<file path="config.mk">
export PLATFORM = ihp-sg13g2
export DESIGN_NAME = dm_arbiter
export DESIGN_NICKNAME = d
export VERILOG_FILES = /design/src/rtl/dm_arbiter.sv
export SDC_FILE = /design/constraint.sdc
export NUM_CORES = 1
export LEC_CHECK = 0
export BUFFER_PORTS_ARGS = -buffer_cell sg13g2_buf_2
export CAP_MARGIN = 0
export CORE_MARGIN = 20
export CORE_UTILIZATION = 44
export CTS_CLUSTER_SIZE = 6
export DETAILED_ROUTE_END_ITERATION = 8
export PLACE_DENSITY = 0.87
export REMOVE_ABC_BUFFERS = 1
export SLEW_MARGIN = 20
export SYNTH_ARGS = -nofsm -noshare
export SYNTH_HDL_FRONTEND = slang
export SYNTH_SLANG_ARGS = --single-unit
export TNS_END_PERCENT = 30
</file>
<file path="constraint.sdc">
create_clock -name clk -period 2.36 [get_ports clk]
set_clock_uncertainty 0.1 [all_clocks]
set_input_delay 0.118 -clock clk [delete_from_list [all_inputs] [get_ports clk]]
set_output_delay 0.118 -clock clk [all_outputs]
set_load 0.02 [all_outputs]
</file>
<file path="src/rtl/dm_arbiter.sv">
// dm_arbiter: shares one single-port data memory between the CPU load/store
// path (port 0) and the debug/program-loader port (port 1). Every access runs
// IDLE -> ACCESS -> RESP. Ties favour the CPU, but after CPU_WEIGHT
// consecutive CPU grants with debug pending, debug is forced through.
//
// Handshake: a requester raises req with we/addr/wdata stable and holds them
// until its ack. ack is a one-cycle pulse and rdata is valid while ack is
// high. The request is sampled only in IDLE, so a req still high after ack
// counts as a new request. A req that drops before it is granted is never
// served.
module dm_arbiter #(
  parameter int ADDR_W     = 10,
  parameter int DATA_W     = 32,
  parameter int CPU_WEIGHT = 3
) (
  input  logic              clk,
  input  logic              rst,
  input  logic              cpu_req,
  input  logic              cpu_we,
  input  logic [ADDR_W-1:0] cpu_addr,
  input  logic [DATA_W-1:0] cpu_wdata,
  output logic              cpu_ack,
  output logic [DATA_W-1:0] cpu_rdata,
  input  logic              dbg_req,
  input  logic              dbg_we,
  input  logic [ADDR_W-1:0] dbg_addr,
  input  logic [DATA_W-1:0] dbg_wdata,
  output logic              dbg_ack,
  output logic [DATA_W-1:0] dbg_rdata,
  output logic [ADDR_W-1:0] dm_addr,
  output logic [DATA_W-1:0] dm_din,
  output logic              dm_we,
  input  logic [DATA_W-1:0] dm_dout,
  output logic              busy
);

  typedef enum logic [1:0] {
    IDLE   = 2'd0,
    ACCESS = 2'd1,
    RESP   = 2'd2
  } state_t;

  localparam logic [3:0] WEIGHT = 4'(CPU_WEIGHT);

  state_t            state;
  logic              owner;      // 0 = CPU, 1 = debug
  logic [3:0]        streak;     // CPU grants won while debug was waiting
  logic              lat_we;
  logic [ADDR_W-1:0] lat_addr;
  logic [DATA_W-1:0] lat_wdata;
  logic              grant_dbg;

  // Winner selection in IDLE: debug wins when alone, or when the CPU has
  // used up its weight of consecutive contested grants.
  always_comb begin
    grant_dbg = dbg_req & (~cpu_req | (streak >= WEIGHT));
  end

  // Access sequencer: arbitrate in IDLE, one memory cycle, one ack cycle.
  always_ff @(posedge clk or posedge rst) begin
    if (rst) begin
      state     <= IDLE;
      owner     <= 1'b0;
      streak    <= 4'd0;
      lat_we    <= 1'b0;
      lat_addr  <= '0;
      lat_wdata <= '0;
      cpu_rdata <= '0;
      dbg_rdata <= '0;
      cpu_ack   <= 1'b0;
      dbg_ack   <= 1'b0;
    end else begin
      case (state)
        IDLE: begin
          if (cpu_req || dbg_req) begin
            state <= ACCESS;
            owner <= grant_dbg;
            if (grant_dbg) begin
              lat_we    <= dbg_we;
              lat_addr  <= dbg_addr;
              lat_wdata <= dbg_wdata;
              streak    <= 4'd0;
            end else begin
              lat_we    <= cpu_we;
              lat_addr  <= cpu_addr;
              lat_wdata <= cpu_wdata;
              if (!dbg_req) begin
                streak <= 4'd0;
              end else if (streak != 4'hF) begin
                streak <= streak + 4'd1;
              end
            end
          end
        end
        ACCESS: begin
          state <= RESP;
          // Only the owner's read register captures; writes leave both alone.
          if (!lat_we) begin
            if (owner) begin
              dbg_rdata <= dm_dout;
            end else begin
              cpu_rdata <= dm_dout;
            end
          end
          cpu_ack <= ~owner;
          dbg_ack <= owner;
        end
        RESP: begin
          state   <= IDLE;
          cpu_ack <= 1'b0;
          dbg_ack <= 1'b0;
        end
        default: begin
          state   <= IDLE;
          cpu_ack <= 1'b0;
          dbg_ack <= 1'b0;
        end
      endcase
    end
  end

  // Memory drive: the write strobe is gated by ACCESS so an asynchronous
  // reset (which forces IDLE) kills it at once; address/data simply hold.
  always_comb begin
    dm_addr = lat_addr;
    dm_din  = lat_wdata;
    dm_we   = (state == ACCESS) & lat_we;
    busy    = (state != IDLE);
  end

endmodule

</file>
---- Word-level counts from Yosys, hierarchy flattened ----
Cells that the tools add are included.
storage, ports and cells
  input bits .............................. 122
  register bits ........................... 116
operators by class
  add/subtract/negate cells ............... 1
  reductions and logical operators ........ 7
  $lt $le $gt $ge ......................... 1
  bitwise logic cells ..................... 6
  mux-type cells .......................... 10
  eq/ne operators ......................... 4
operator list
  kind                                                   number
  2-to-1 mux 32 bit                                      1
  2-to-1 mux 4 bit                                       3
  2-to-1 mux 10 bit                                      1
  AND reduction 3 bit                                    3
  adder 4 x 1 -> 4 bit, second input constant            1
  >= comparator 4 x 2 -> 1 bit, second input constant    1
  inequality test 4 bit, second input constant           1
  one-hot mux 1 bit (2 select lines)                     2
  one-hot mux 2 bit (2 select lines)                     1
  inequality test 3 x 1 -> 1 bit, second input constant  1
  NOT 1 bit                                              3
  bitwise AND 1 bit                                      2
  == test 2 x 1 -> 1 bit, second input constant          1
  logical NOT 2 bit                                      1
  2-to-1 mux 2 bit                                       1
  inequality test 2 bit, second input constant           1
  AND reduction 2 bit                                    1
  nonzero test 2 bit                                     1
  logical OR 1 bit                                       1
  2-to-1 mux 1 bit                                       1
  bitwise OR 1 bit                                       1

---- Longest topological paths before layout ----
Gate-level depths: netlist of run 1.
  word-level depth ........................ 5
  depth in mapped cells ................... 6
  mapped depth without buffers ............ 5

---- Least setup slack after synthesis of run 1 ----
OpenSTA, ideal clock, no wires.
  path kind ............................... register to register
  start point ............................. register state[1]
  end point ............................... register cpu_rdata[0]
  slack ................................... 1.302 ns
  clock period less this slack ............ 1.058 ns
  library setup time ...................... 0.122 ns
  path buffers ............................ 1
  cell stages (with the launch flop) ...... 5
  data required time ...................... 2.138 ns
  arrival ................................. 0.836 ns
  cell sequence ........................... dfrbpq_1 nand2b_2 nor3_2 buf_8 mux2_1
between the ends
  longest elaborated chain between the ends .. 2
RTL lines
  item                           RTL line  RTL
  from (decl)                    45        state_t state;
  from (signal assigned)         62        state <= IDLE;
  from (signal assigned)         76        state <= ACCESS;
  from (signal assigned)         96        state <= RESP;
  == test 2 x 1 -> 1 bit         73        case (state)
  AND reduction 3 bit (no line)  --
  to (signal assigned)           102       cpu_rdata <= dm_dout;
  to (decl)                      23        output logic [DATA_W-1:0] cpu_rdata,
Every way passes these cells.
A chain may end at the register's enable or synchronous reset.

---- Worst setup path after layout of run 1 ----
  start point ............................. register streak[1]
  end point ............................... register lat_wdata[24], in the netlist dm_din[24]
between the ends
  longest elaborated chain between the ends .. 4
RTL lines
  item                          RTL line  RTL
  from (decl)                   47        logic [3:0] streak;
  from (signal assigned)        90        streak <= streak + 4'd1;
  >= comparator 4 x 2 -> 1 bit  56        grant_dbg = dbg_req & (~cpu_req | (streak >= WEIGHT));
  bitwise OR 1 bit              56
  bitwise AND 1 bit             56
  2-to-1 mux 32 bit             78        if (grant_dbg) begin
  to (signal assigned)          81        lat_wdata <= dbg_wdata;
  to (signal assigned)          86        lat_wdata <= cpu_wdata;
  to (decl)                     50        logic [DATA_W-1:0] lat_wdata;
Every way passes these cells.

==> results of run 1 <==
## cell type report
class	instances	area, um^2	share of cell area
flip-flops and latches	114	5580	0.384
clock inverters	14	76.2	0.00523
inverters	51	278	0.0191
multi-input cells	215	2630	0.181
clock buffers	49	1500	0.103
repair buffers	408	4480	0.308
## cell usage after synthesis (all sizes together)
library cell | instances | area [um^2]
a21oi | 47 | 432
a22oi | 44 | 477
buf | 25 | 310
dfrbpq | 114 | 5580
inv | 51 | 278
mux2 | 64 | 1170
nand2 | 5 | 36.3
nand2b | 46 | 423
nand4 | 1 | 10.9
nor2 | 2 | 14.5
nor3 | 3 | 41.7
o21ai | 3 | 27.2
## per-layer routing
layer	vias to the layer above	global-route usage
Metal1	2371	-
Metal2	2435	0.288
Metal3	236	0.196
Metal4	0	0.00746
Metal5	-	0
## report_power, final
group | switching, W | total, W | internal [W]
Clock | 0.000826 | 0.00285 | 0.00202
Combinational | 0.00159 | 0.00326 | 0.00167
Sequential | 0.000436 | 0.00435 | 0.00391
## how the worst min path moves through the flow
stage,start,endpoint,slack [ns],cells after the start
CTS,rst,dm_din[24]$_DFFE_PP0P_,0.03,2
global placement,state[1]$_DFFE_PP0P_,cpu_ack$_DFFE_PP0N_,0.16,1
floorplan,cpu_wdata[1],dm_din[1]$_DFFE_PP0P_,0.12,2
global route,rst,dm_din[0]$_DFFE_PP0P_,0.07,2
finish,rst,dm_din[0]$_DFFE_PP0P_,0.06,2
detailed placement,state[1]$_DFFE_PP0P_,dbg_ack$_DFFE_PP0N_,0.18,1
## state kept, by name (all words and copies together), names as in the netlist
name,count
dbg_rdata,32
dbg_ack,1
cpu_rdata,32
dm_din,32
cpu_ack,1
state,2
dm_addr,10
owner,1
lat_we,1
streak,2
## placed cells by master (no fill, tap or decap)
master         instances
buf_8                 33
nor3_1                 1
nand2b_1              45
dlygate4sd3_1        121
nand4_1                1
buf_2                233
nand2_1                5
nor2_1                 2
nand2b_2               1
inv_1                 65
buf_1                 54
buf_16                16
a21oi_2                1
nor3_2                 2
a21oi_1               46
mux2_2                 4
o21ai_1                3
dfrbpq_1             114
a22oi_1               44
mux2_1                60
## worst reg2reg max path, stage delays in order, from the launching register on
cell and delay, ns:
dfrbpq_1 0.22, nand2_1 0.08, a21oi_2 0.19, buf_2 0.16
buf_1 0.15, buf_1 0.16, buf_1 0.18, a21oi_1 0.12
a22oi_1 0.12, dlygate4sd3_1 0.40
## per-stage QoR
step / hold WS, ns / std cells / cell area [um^2] / utilization
finish: 0.0581 / 851 / 14600 / 0.758
global route: 0.0687 / 851 / 14600 / 0.758
CTS: 0.0277 / 851 / 14600 / 0.758
detailed placement: 0.180 / 667 / 11000 / 0.573
global placement: 0.156 / 667 / 11000 / 0.573
floorplan: 0.121 / 380 / 8500 / -
## cells by family after synthesis
group	Yosys count	share of synthesized area
AND/OR/NAND/NOR	57	0.0598
AO/OA/AOI/OAI	94	0.106
flip-flops	114	0.634
multiplexers	64	0.133
buffers and inverters	76	0.0668
## timing repair
| item | CTS | global route |
|---|---|---|
| hold buffers | 121 | 0 |
| endpoints found under the setup margin | 0 | 0 |
| setup buffers | 0 | 0 |
| endpoints found under the hold margin | 109 | 0 |
| resized for setup | 0 | 0 |
==> metrics.txt, run 1 <==
# TYPE chip_impl_metric gauge
chip_impl_info{name="status",value="finished with violations"} 1
chip_impl_info{name="failed_checks",value="max-fanout violations"} 1
chip_impl_metric{name="num-fill-cells",unit=""} 625
chip_impl_metric{name="hold_viol_final",unit=""} 0
chip_impl_info{name="endpoint_class_of_the_critical_path",value="flip-flop"} 1
chip_impl_metric{name="power.total",unit="W"} 0.0105
chip_impl_info{name="cp-start-kind",value="flip-flop"} 1
chip_impl_metric{name="std_cell_rows",unit=""} 36
chip_impl_metric{name="max_slew_margin",unit=""} 0.855
chip_impl_metric{name="pwr_density_cell",unit="nW/um^2"} 718
chip_impl_metric{name="max_fanout_violation_count",unit=""} 1
chip_impl_metric{name="1st_pass_router_iterations",unit=""} 4
chip_impl_metric{name="gp_congestion",unit=""} 0.644
chip_impl_metric{name="drc",unit=""} 0
chip_impl_metric{name="grt_pass1_vias",unit=""} 5283
chip_impl_info{name="timing.critical_path.cells",value="nand2_1, a21oi_2, buf_2, buf_1, buf_1, buf_1, a21oi_1, a22oi_1, dlygate4sd3_1"} 1
chip_impl_info{name="rr_endpoint",value="dm_din[24]$_DFFE_PP0P_"} 1
chip_impl_info{name="timing.critical_path.mode_cell",value="buf_1"} 1
chip_impl_metric{name="worst_skew_pair_later_pin_latency",unit="ns"} 0.36
chip_impl_metric{name="design.final.nets",unit=""} 961
chip_impl_metric{name="initialDrtViolationCount",unit=""} 346
chip_impl_metric{name="metal3RoutedLength",unit="um"} 14100
chip_impl_metric{name="grt_start_max_net_pins",unit=""} 17
chip_impl_metric{name="path_depth",unit=""} 9
chip_impl_metric{name="metal4_length",unit="um"} 1380
chip_impl_metric{name="layout-drive-gt1-share",unit=""} 0.341
chip_impl_metric{name="synth.avg_cell_area",unit="um^2"} 21.7
chip_impl_metric{name="cts_bufs_inserted",unit=""} 49
chip_impl_metric{name="post-route-min-period",unit="ns"} 2.00
chip_impl_metric{name="synth_seq_area_share",unit=""} 0.634
chip_impl_metric{name="htreeDepth",unit=""} 5
chip_impl_metric{name="netlist-cell-type-count",unit=""} 19
chip_impl_info{name="grt_setup_unrepaired",value="false"} 1
chip_impl_metric{name="maxCapViolations",unit=""} 0
chip_impl_metric{name="max_stage_delay",unit="ns"} 0.40
chip_impl_metric{name="antenna_found_initial",unit=""} 0
chip_impl_metric{name="antenna_cells_inserted",unit=""} 0
chip_impl_info{name="top_signal_layer_used",value="Metal4"} 1
chip_impl_metric{name="ant_nets",unit=""} 0
chip_impl_info{name="min-delay-path-class",value="in2async"} 1
chip_impl_metric{name="synthesis.area",unit="um^2"} 8810
chip_impl_metric{name="wl",unit="um"} 29800
chip_impl_metric{name="final_routed_wire_length_divided_by_cell_count",unit="um"} 35.1
chip_impl_info{name="reg_to_reg_start",value="streak[1]$_DFFE_PP0P_"} 1
chip_impl_metric{name="synth_instances",unit=""} 405
chip_impl_metric{name="min_period_over_period",unit=""} 0.849
chip_impl_metric{name="synth_seq_cells",unit=""} 114
chip_impl_metric{name="grt_util_all_layers",unit=""} 0.120
chip_impl_metric{name="drt-metal2-wl",unit="um"} 14400
chip_impl_metric{name="r2r_cell_count",unit=""} 9
chip_impl_info{name="critical-path-top-delay-family",value="buffers and inverters"} 1
chip_impl_info{name="tritoncts",value="built"} 1
chip_impl_metric{name="core_region_area",unit="um^2"} 19200
chip_impl_metric{name="yosys_warnings",unit=""} 1
chip_impl_metric{name="timing.final.setup_violations",unit=""} 0
chip_impl_metric{name="flow.area_growth_from_synthesis",unit="%"} 65.3
chip_impl_info{name="cpMaxStageDelayCell",value="dlygate4sd3_1"} 1
chip_impl_metric{name="timing.setup.tns",unit="ns"} 0
chip_impl_metric{name="chipWidth",unit="um"} 181
chip_impl_metric{name="cp.buffers_inverters",unit=""} 5
chip_impl_metric{name="taps",unit=""} 0
chip_impl_metric{name="finalWorstSetupSlack",unit="ns"} 0.356
chip_impl_info{name="timing_worst_setup_path_type",value="reg2reg"} 1
chip_impl_metric{name="io_buf_count",unit=""} 231
chip_impl_metric{name="critPathMaxFanout",unit=""} 8
chip_impl_info{name="cts_root_buf",value="buf_8"} 1
chip_impl_info{name="endpoint",value="dm_din[24]$_DFFE_PP0P_"} 1
chip_impl_metric{name="max_freq",unit="GHz"} 0.499
chip_impl_metric{name="detail_route.vias_per_cell",unit=""} 5.92
chip_impl_metric{name="die_area",unit="um^2"} 32900
chip_impl_metric{name="reg2reg_setup_slack",unit="ns"} 0.36
chip_impl_metric{name="clock_sinks",unit=""} 114
chip_impl_info{name="timing.critical_path.from",value="streak[1]$_DFFE_PP0P_"} 1
chip_impl_metric{name="dp_hpwl",unit="um"} 19000
chip_impl_metric{name="worst_slew_pin_slew",unit="ns"} 0.364
chip_impl_metric{name="die-height",unit="um"} 181
chip_impl_metric{name="count_of_boundary_i_o_pins",unit=""} 232
chip_impl_metric{name="grt_first_pass_wirelength",unit="um"} 43800
chip_impl_metric{name="floorplan.initialDensity",unit=""} 0.459
chip_impl_metric{name="leftover_overflow_at_the_end_of_global_routing",unit=""} 0
chip_impl_metric{name="cts.clk_slew.worst_paths",unit="ns"} 0.03
chip_impl_metric{name="p_leak",unit="nW"} 477
chip_impl_metric{name="cp.required",unit="ns"} 2.50
chip_impl_metric{name="clock_path_buffers",unit=""} 3
chip_impl_metric{name="timing.final.max_slew_violations",unit=""} 0
chip_impl_metric{name="route.vias.total",unit=""} 5042
chip_impl_metric{name="crit_path_dat",unit="ns"} 2.14
chip_impl_metric{name="max-vdd-ir-drop",unit="mV"} 19.2
chip_impl_metric{name="detailedPlace.worstSlack",unit="ns"} 0.855
Note: power is estimated with default switching activity, not from simulation.
==> inputs of run 2 (changes only) <==
CORE_UTILIZATION = 48   (was 44)
PLACE_DENSITY = 0.9   (was 0.87)
clock period = 1.9 ns   (was 2.36 ns; I/O delays follow)
==> run 2 against run 1 <==
- the flow still finishes with violations (max-fanout violations)
- highest routed layer is now Metal5
- wire length up 3.9%
- sequential power up 23%
- final cell count up 0.59%
- worst setup slack worse by 0.27 ns
- critical path depth down 1
- critical endpoint is now dm_addr[3]$_DFFE_PP0P_
- die area down 6.5%
- via count up 4.6%
- critical path type unchanged
- hold slack better by 0.082 ns
- non-clock buffer count up 5
- flip-flop and latch count unchanged
- global-route usage up 1.4 points
==> metrics.txt, run 2 (same netlist as run 1, synthesis figures left out) <==
# TYPE chip_impl_metric gauge
chip_impl_metric{name="max_fanout_violation_count",unit=""} 1
chip_impl_metric{name="wl",unit="um"} 31000
chip_impl_metric{name="critPathMaxFanout",unit=""} 8
chip_impl_metric{name="count_of_boundary_i_o_pins",unit=""} 232
chip_impl_metric{name="leftover_overflow_at_the_end_of_global_routing",unit=""} 0
chip_impl_metric{name="final_routed_wire_length_divided_by_cell_count",unit="um"} 36.2
chip_impl_metric{name="design_area",unit="um^2"} 14000
chip_impl_metric{name="cts.clk_slew.worst_paths",unit="ns"} 0.04
chip_impl_metric{name="antenna_found_initial",unit=""} 0
chip_impl_metric{name="crit_path_dat",unit="ns"} 2.01
chip_impl_metric{name="design.final.nets",unit=""} 966
chip_impl_metric{name="post-place-cells",unit=""} 670
chip_impl_metric{name="finish.cell_count_without_fillers",unit=""} 856
chip_impl_info{name="layout_common_cells",value="buf_2, dlygate4sd3_1, dfrbpq_1, inv_1, mux2_1"} 1
chip_impl_metric{name="worst_slew_pin_slew",unit="ns"} 0.417
chip_impl_metric{name="die-height",unit="um"} 175
chip_impl_metric{name="dp_area",unit="um^2"} 11100
chip_impl_info{name="holdCritStartpoint",value="dm_dout[1]"} 1
chip_impl_metric{name="worst_skew_pair_later_pin_latency",unit="ns"} 0.42
chip_impl_metric{name="metal4_length",unit="um"} 2580
chip_impl_metric{name="layout-drive-gt1-share",unit=""} 0.349
chip_impl_metric{name="1st_pass_router_iterations",unit=""} 5
chip_impl_info{name="failed_checks",value="max-fanout violations"} 1
chip_impl_info{name="timing_worst_setup_path_type",value="reg2reg"} 1
chip_impl_info{name="tritoncts",value="built"} 1
chip_impl_metric{name="grt_pass1_vias",unit=""} 5453
chip_impl_metric{name="reg2reg_setup_slack",unit="ns"} 0.09
chip_impl_metric{name="hold_depth",unit=""} 3
chip_impl_metric{name="num-fill-cells",unit=""} 545
chip_impl_metric{name="clock_path_buffers",unit=""} 3
chip_impl_metric{name="r2r_cell_count",unit=""} 8
chip_impl_metric{name="htreeDepth",unit=""} 5
chip_impl_metric{name="std_cell_rows",unit=""} 35
chip_impl_metric{name="gp_congestion",unit=""} 0.651
chip_impl_metric{name="max_slew_margin",unit=""} 0.834
chip_impl_metric{name="taps",unit=""} 0
chip_impl_metric{name="min_period_over_period",unit=""} 0.953
chip_impl_info{name="cpMaxStageDelayCell",value="dlygate4sd3_1"} 1
chip_impl_metric{name="drc",unit=""} 0
chip_impl_metric{name="timing.final.max_slew_violations",unit=""} 0
chip_impl_info{name="layout_commonest_cell",value="buf_2"} 1
chip_impl_metric{name="flow.area_growth_from_synthesis",unit="%"} 59.3
chip_impl_metric{name="grt_start_max_net_pins",unit=""} 17
chip_impl_metric{name="p_leak",unit="nW"} 409
chip_impl_metric{name="route.vias.total",unit=""} 5276
chip_impl_metric{name="cp.required",unit="ns"} 2.10
chip_impl_metric{name="die_area",unit="um^2"} 30800
chip_impl_info{name="cts_root_buf",value="buf_4"} 1
chip_impl_info{name="rr_endpoint",value="dm_addr[3]$_DFFE_PP0P_"} 1
chip_impl_metric{name="detail_route.vias_per_cell",unit=""} 6.16
chip_impl_metric{name="clock_sinks",unit=""} 114
chip_impl_info{name="sink_of_the_worst_hold_path",value="dbg_rdata[1]$_DFFE_PP0P_"} 1
chip_impl_metric{name="io_buf_count",unit=""} 231
chip_impl_info{name="top_signal_layer_used",value="Metal5"} 1
chip_impl_metric{name="post-route-min-period",unit="ns"} 1.81
chip_impl_metric{name="timing.final.setup_violations",unit=""} 0
chip_impl_metric{name="grt_util_all_layers",unit=""} 0.134
chip_impl_info{name="status",value="finished with violations"} 1
chip_impl_info{name="cp-start-kind",value="flip-flop"} 1
chip_impl_metric{name="max_freq",unit="GHz"} 0.552
chip_impl_metric{name="worst_hold_slack",unit="ns"} 0.140
chip_impl_info{name="min-delay-path-class",value="in2reg"} 1
chip_impl_info{name="timing.critical_path.cells",value="nor2_1, o21ai_1, buf_4, buf_1, buf_2, a21oi_1, a22oi_1, dlygate4sd3_1"} 1
chip_impl_metric{name="chipWidth",unit="um"} 175
chip_impl_metric{name="final_util",unit=""} 0.786
chip_impl_info{name="reg_to_reg_start",value="state[0]$_DFFE_PP0P_"} 1
chip_impl_metric{name="maxCapViolations",unit=""} 0
chip_impl_metric{name="max-vdd-ir-drop",unit="mV"} 8.10
chip_impl_metric{name="core_region_area",unit="um^2"} 17800
chip_impl_metric{name="grt_first_pass_wirelength",unit="um"} 45200
chip_impl_metric{name="cts_bufs_inserted",unit=""} 49
chip_impl_metric{name="metal3RoutedLength",unit="um"} 13700
chip_impl_metric{name="power.total",unit="W"} 0.0117
chip_impl_metric{name="pwr_density_cell",unit="nW/um^2"} 832
chip_impl_info{name="endpoint_class_of_the_critical_path",value="flip-flop"} 1
chip_impl_metric{name="antenna_cells_inserted",unit=""} 0
chip_impl_metric{name="drt-metal2-wl",unit="um"} 14600
chip_impl_metric{name="ant_nets",unit=""} 0
chip_impl_metric{name="initialDrtViolationCount",unit=""} 549
chip_impl_metric{name="floorplan.initialDensity",unit=""} 0.493
chip_impl_metric{name="max_stage_delay",unit="ns"} 0.42
chip_impl_metric{name="hold_viol_final",unit=""} 0
chip_impl_metric{name="dp_hpwl",unit="um"} 18900
## run 2: worst max path at each step
| stage | start | to | cells after the start |
|---|---|---|---|
| after floorplan | dbg_req | dm_addr[0]$_DFFE_PP0P_ | 2 |
| after global placement | state[1]$_DFFE_PP0P_ | dbg_rdata[22]$_DFFE_PP0P_ | 5 |
| after detailed placement | state[0]$_DFFE_PP0P_ | dm_din[20]$_DFFE_PP0P_ | 7 |
| after CTS | state[0]$_DFFE_PP0P_ | dm_din[11]$_DFFE_PP0P_ | 8 |
| after global routing | state[0]$_DFFE_PP0P_ | dm_din[22]$_DFFE_PP0P_ | 8 |
| final | state[0]$_DFFE_PP0P_ | dm_addr[3]$_DFFE_PP0P_ | 8 |
## run 2: routing by layer
metal / vias up / global-route usage
Metal1: 2370 / -
Metal2: 2523 / 0.337
Metal3: 373 / 0.201
Metal4: 10 / 0.0180
Metal5: - / 0
## run 2: final cells by class
cell class | count | area, um^2 | share of cell area
clock buffer | 49 | 856 | 0.0611
inverter | 51 | 278 | 0.0198
timing repair buffer | 413 | 4600 | 0.328
clock inverter | 14 | 76.2 | 0.00543
multi-input combinational | 215 | 2630 | 0.188
sequential | 114 | 5580 | 0.398
## run 2: worst max-delay path, delay by kind of cell (launching register included)
| family | cells | cell delay, ns |
|---|---|---|
| and+or+nand+nor | 1 | 0.18 |
| buffers and inverters | 4 | 0.84 |
| DFF | 1 | 0.22 |
| AOI/OAI and AO/OA | 3 | 0.35 |
## run 2: repair_timing
| action | in CTS | in global routing |
|---|---|---|
| setup buffers | 0 | 1 |
| setup endpoints to repair | 0 | 30 |
| hold endpoints to repair | 113 | 0 |
| hold buffers | 122 | 0 |
| resized for setup | 0 | 1 |
## run 2: per-stage QoR
step                setup TNS (ns)  setup slack [ns]
finish                           0            0.0885
global route               -0.0289           -0.0163
CTS                              0            0.0606
detailed placement               0             0.472
global placement                 0             0.525
floorplan                   -86.11            -0.727
## run 2: power breakdown
part | internal (W) | total [W] | switching (W)
registers | 0.00485 | 0.00537 | 0.000524
clock network | 0.00127 | 0.00208 | 0.000809
logic | 0.00214 | 0.00422 | 0.00208
total | 0.00826 | 0.0117 | 0.00341
==> inputs of run 3 (changes only) <==
ABC_AREA = 1   (was default)
CORE_UTILIZATION = 50   (was 48)
PLACE_DENSITY = 0.91   (was 0.9)
==> run 3 against run 2 <==
- the flow still finishes with violations (max-fanout violations)
- utilization grew 2.5 points
- first-iteration DRC count up 1.1%
- power grew 9.0%
- die area rose by 5.1%
- final cell count grew 27%
- global-route usage is 0.50 points higher
- sequential power hardly changed
- maximum frequency rose by 1.3%
- hold slack got worse by 0.043 ns
- critical path type unchanged
==> metrics.txt, run 3 <==
# TYPE chip_impl_metric gauge
chip_impl_metric{name="gp_congestion",unit=""} 0.630
chip_impl_info{name="status",value="finished with violations"} 1
chip_impl_metric{name="final_util",unit=""} 0.811
chip_impl_metric{name="detailedPlace.worstSlack",unit="ns"} 0.538
chip_impl_metric{name="antenna_cells_inserted",unit=""} 0
chip_impl_metric{name="worst_slew_pin_slew",unit="ns"} 0.345
chip_impl_metric{name="post_synth_mux_area_share",unit=""} 0
chip_impl_info{name="timing_worst_setup_path_type",value="reg2reg"} 1
chip_impl_metric{name="design.final.nets",unit=""} 1201
chip_impl_metric{name="critPathMaxFanout",unit=""} 8
chip_impl_metric{name="min_period_over_period",unit=""} 0.941
chip_impl_metric{name="timing.setup.tns",unit="ns"} 0
chip_impl_info{name="reg_to_reg_start",value="state[1]$_DFFE_PP0P_"} 1
chip_impl_info{name="timing.critical_path.from",value="state[1]$_DFFE_PP0P_"} 1
chip_impl_metric{name="synth_top_area_share",unit=""} 0.571
chip_impl_metric{name="worst_skew_pair_later_pin_latency",unit="ns"} 0.35
chip_impl_info{name="cpMaxStageDelayCell",value="dlygate4sd3_1"} 1
chip_impl_metric{name="cp.buffers_inverters",unit=""} 4
chip_impl_metric{name="hold_viol_final",unit=""} 0
chip_impl_info{name="endpoint",value="dm_din[3]$_DFFE_PP0P_"} 1
chip_impl_metric{name="ant_nets",unit=""} 0
chip_impl_metric{name="pwr_density_cell",unit="nW/um^2"} 826
chip_impl_metric{name="cp.required",unit="ns"} 2.03
chip_impl_metric{name="flow.area_growth_from_synthesis",unit="%"} 57.6
chip_impl_metric{name="post-route-min-period",unit="ns"} 1.79
chip_impl_metric{name="maxCapViolations",unit=""} 0
chip_impl_info{name="grt_setup_unrepaired",value="false"} 1
chip_impl_info{name="combinational_family_with_the_most_area_after_synthesis",value="simple AND/OR/NAND/NOR gates"} 1
chip_impl_metric{name="count_of_boundary_i_o_pins",unit=""} 232
chip_impl_metric{name="synthesis.area",unit="um^2"} 9780
chip_impl_metric{name="reg2reg_setup_slack",unit="ns"} 0.11
chip_impl_metric{name="layout-drive-gt1-share",unit=""} 0.267
chip_impl_metric{name="taps",unit=""} 0
chip_impl_metric{name="route.vias.total",unit=""} 6448
chip_impl_info{name="failed_checks",value="max-fanout violations"} 1
chip_impl_metric{name="synth.avg_cell_area",unit="um^2"} 15.2
chip_impl_info{name="endpoint_class_of_the_critical_path",value="flip-flop"} 1
chip_impl_metric{name="dp_hpwl",unit="um"} 19700
chip_impl_metric{name="synth_xor_xnor_area_share",unit=""} 0
chip_impl_metric{name="grt_util_all_layers",unit=""} 0.139
chip_impl_info{name="critical-path-top-delay-family",value="buffers and inverters"} 1
chip_impl_metric{name="max_slew_margin",unit=""} 0.863
chip_impl_metric{name="die-height",unit="um"} 180
chip_impl_metric{name="timing.final.setup_violations",unit=""} 0
chip_impl_metric{name="std_cell_rows",unit=""} 36
chip_impl_metric{name="die_area",unit="um^2"} 32300
chip_impl_info{name="netlist_top_cells_count",value="nand2_1, inv_1, dfrbpq_1"} 1
chip_impl_metric{name="post-place-cells",unit=""} 908
chip_impl_info{name="netlist_top_cells_area",value="dfrbpq_1, nand2_1, nand3_1, inv_1, o21ai_1"} 1
chip_impl_metric{name="wl",unit="um"} 33900
chip_impl_metric{name="r2r_cell_count",unit=""} 8
chip_impl_metric{name="path_depth",unit=""} 8
chip_impl_metric{name="synth_compound_gate_area_share",unit=""} 0.0662
chip_impl_metric{name="drc",unit=""} 0
chip_impl_info{name="layout_commonest_cell",value="buf_2"} 1
chip_impl_metric{name="leftover_overflow_at_the_end_of_global_routing",unit=""} 0
chip_impl_metric{name="clock_sinks",unit=""} 114
chip_impl_info{name="tritoncts",value="built"} 1
chip_impl_metric{name="netlist-cell-type-count",unit=""} 17
chip_impl_metric{name="chipWidth",unit="um"} 180
chip_impl_metric{name="max_stage_delay",unit="ns"} 0.42
chip_impl_metric{name="1st_pass_router_iterations",unit=""} 5
chip_impl_metric{name="synth_seq_cells",unit=""} 114
chip_impl_metric{name="yosys.area_share.simple",unit=""} 0.236
chip_impl_metric{name="max_fanout_violation_count",unit=""} 1
chip_impl_metric{name="max-vdd-ir-drop",unit="mV"} 13.3
chip_impl_metric{name="timing.final.max_slew_violations",unit=""} 0
chip_impl_metric{name="crit_path_dat",unit="ns"} 1.92
chip_impl_metric{name="clock_path_buffers",unit=""} 3
chip_impl_metric{name="io_buf_count",unit=""} 231
chip_impl_metric{name="grt_first_pass_wirelength",unit="um"} 49300
chip_impl_info{name="timing.critical_path.cells",value="nor2_2, inv_2, nor2_2, buf_4, nand3_1, dlygate4sd3_1, nand2_1, dlygate4sd3_1"} 1
chip_impl_info{name="flip_flop_cell_with_the_highest_count_after_synthesis",value="dfrbpq_1"} 1
chip_impl_metric{name="p_leak",unit="nW"} 405
chip_impl_metric{name="grt_pass1_vias",unit=""} 6269
chip_impl_metric{name="finalWorstSetupSlack",unit="ns"} 0.112
chip_impl_metric{name="yosys_warnings",unit=""} 1
chip_impl_metric{name="detail_route.vias_per_cell",unit=""} 5.91
chip_impl_info{name="cp-start-kind",value="flip-flop"} 1
chip_impl_metric{name="cts_bufs_inserted",unit=""} 49
chip_impl_metric{name="grt_start_max_net_pins",unit=""} 17
chip_impl_info{name="post-synth-top-count-cell",value="nand2_1"} 1
chip_impl_metric{name="floorplan.initialDensity",unit=""} 0.514
chip_impl_metric{name="synth_instances",unit=""} 642
chip_impl_metric{name="antenna_found_initial",unit=""} 0
chip_impl_metric{name="final_routed_wire_length_divided_by_cell_count",unit="um"} 31.1
chip_impl_metric{name="synth_seq_area_share",unit=""} 0.571
chip_impl_metric{name="max_freq",unit="GHz"} 0.559
chip_impl_info{name="post-synth-top-area-cell",value="dfrbpq_1"} 1
chip_impl_metric{name="initialDrtViolationCount",unit=""} 555
chip_impl_metric{name="power.total",unit="W"} 0.0127
chip_impl_metric{name="cts.clk_slew.worst_paths",unit="ns"} 0.02
chip_impl_metric{name="htreeDepth",unit=""} 5
chip_impl_info{name="min-delay-path-class",value="in2async"} 1
chip_impl_info{name="cts_root_buf",value="buf_8"} 1
chip_impl_info{name="layout_common_cells",value="buf_2, nand2_1, inv_1, dlygate4sd3_1, dfrbpq_1"} 1
chip_impl_info{name="rr_endpoint",value="dm_din[3]$_DFFE_PP0P_"} 1
chip_impl_metric{name="core_region_area",unit="um^2"} 19000
chip_impl_metric{name="finish.cell_count_without_fillers",unit=""} 1091
chip_impl_metric{name="postCtsSetupBuffers",unit=""} 0
## run 3: changes by cell type after synthesis, sizes merged, moves of 2 or more
cell    change
mux2       -64
nand2b     -46
inv        +74
o21ai      +63
nor2        +2
nand3      +87
a21oi      -43
nand2     +196
buf        +13
a22oi      -44
## run 3: tightest hold or removal path, cell delays in order
cell and delay (ns):
buf_2 0.06, inv_1 0.10, buf_2 0.18
## run 3: logic make-up after synthesis
group,after synthesis
AND/OR/NAND/NOR,294
buffers and inverters,163
flip-flops,114
AO/OA/AOI/OAI,71
## run 3: worst min-delay path by stage
| stage | slack (ns) | cells after the start | endpoint |
|---|---|---|---|
| 3_5_place_dp | 0.18 | 2 | dbg_rdata[27]$_DFFE_PP0P_ |
| 5_1_grt | 0.11 | 3 | dbg_rdata[11]$_DFFE_PP0P_ |
| 2_1_floorplan | 0.12 | 2 | cpu_rdata[0]$_DFFE_PP0P_ |
| 3_3_place_gp | 0.18 | 2 | dbg_rdata[1]$_DFFE_PP0P_ |
| 6_report | 0.1 | 3 | dbg_rdata[11]$_DFFE_PP0P_ |
| 4_1_cts | 0.08 | 6 | dm_din[16]$_DFFE_PP0P_ |
## run 3: stage by stage
step | hold WS, ns | instance area (um^2)
finish | 0.0972 | 15400
floorplan | 0.120 | 9230
detailed placement | 0.180 | 11900
global placement | 0.175 | 11900
CTS | 0.0771 | 15400
global route | 0.109 | 15400
## run 3: routing by layer
metal / global-route usage / routed length [um]
Metal2: 0.356 / 16600
Metal3: 0.202 / 14400
Metal4: 0.0178 / 2930
Metal5: 0 / 54
## run 3: power by group
| part | internal (W) | switching (W) |
|---|---|---|
| clock | 0.00251 | 0.00105 |
| sequential | 0.00488 | 0.000480 |
| combinational | 0.00154 | 0.00225 |
## run 3: repair_timing
action,in CTS,in global routing
endpoints found under the setup margin,0,11
hold buffers,120,0
endpoints found under the hold margin,109,0
gates resized for setup,0,3
## run 3: cell type report
| cell class | instances | area (um^2) |
|---|---|---|
| Sequential cell | 114 | 5580 |
| Clock buffer | 49 | 1500 |
| Multi-Input combinational cell | 365 | 2960 |
| Inverter | 125 | 689 |
| Clock inverter | 14 | 76.2 |
| Fill cell | 613 | 3600 |
| Timing Repair Buffer | 424 | 4600 |
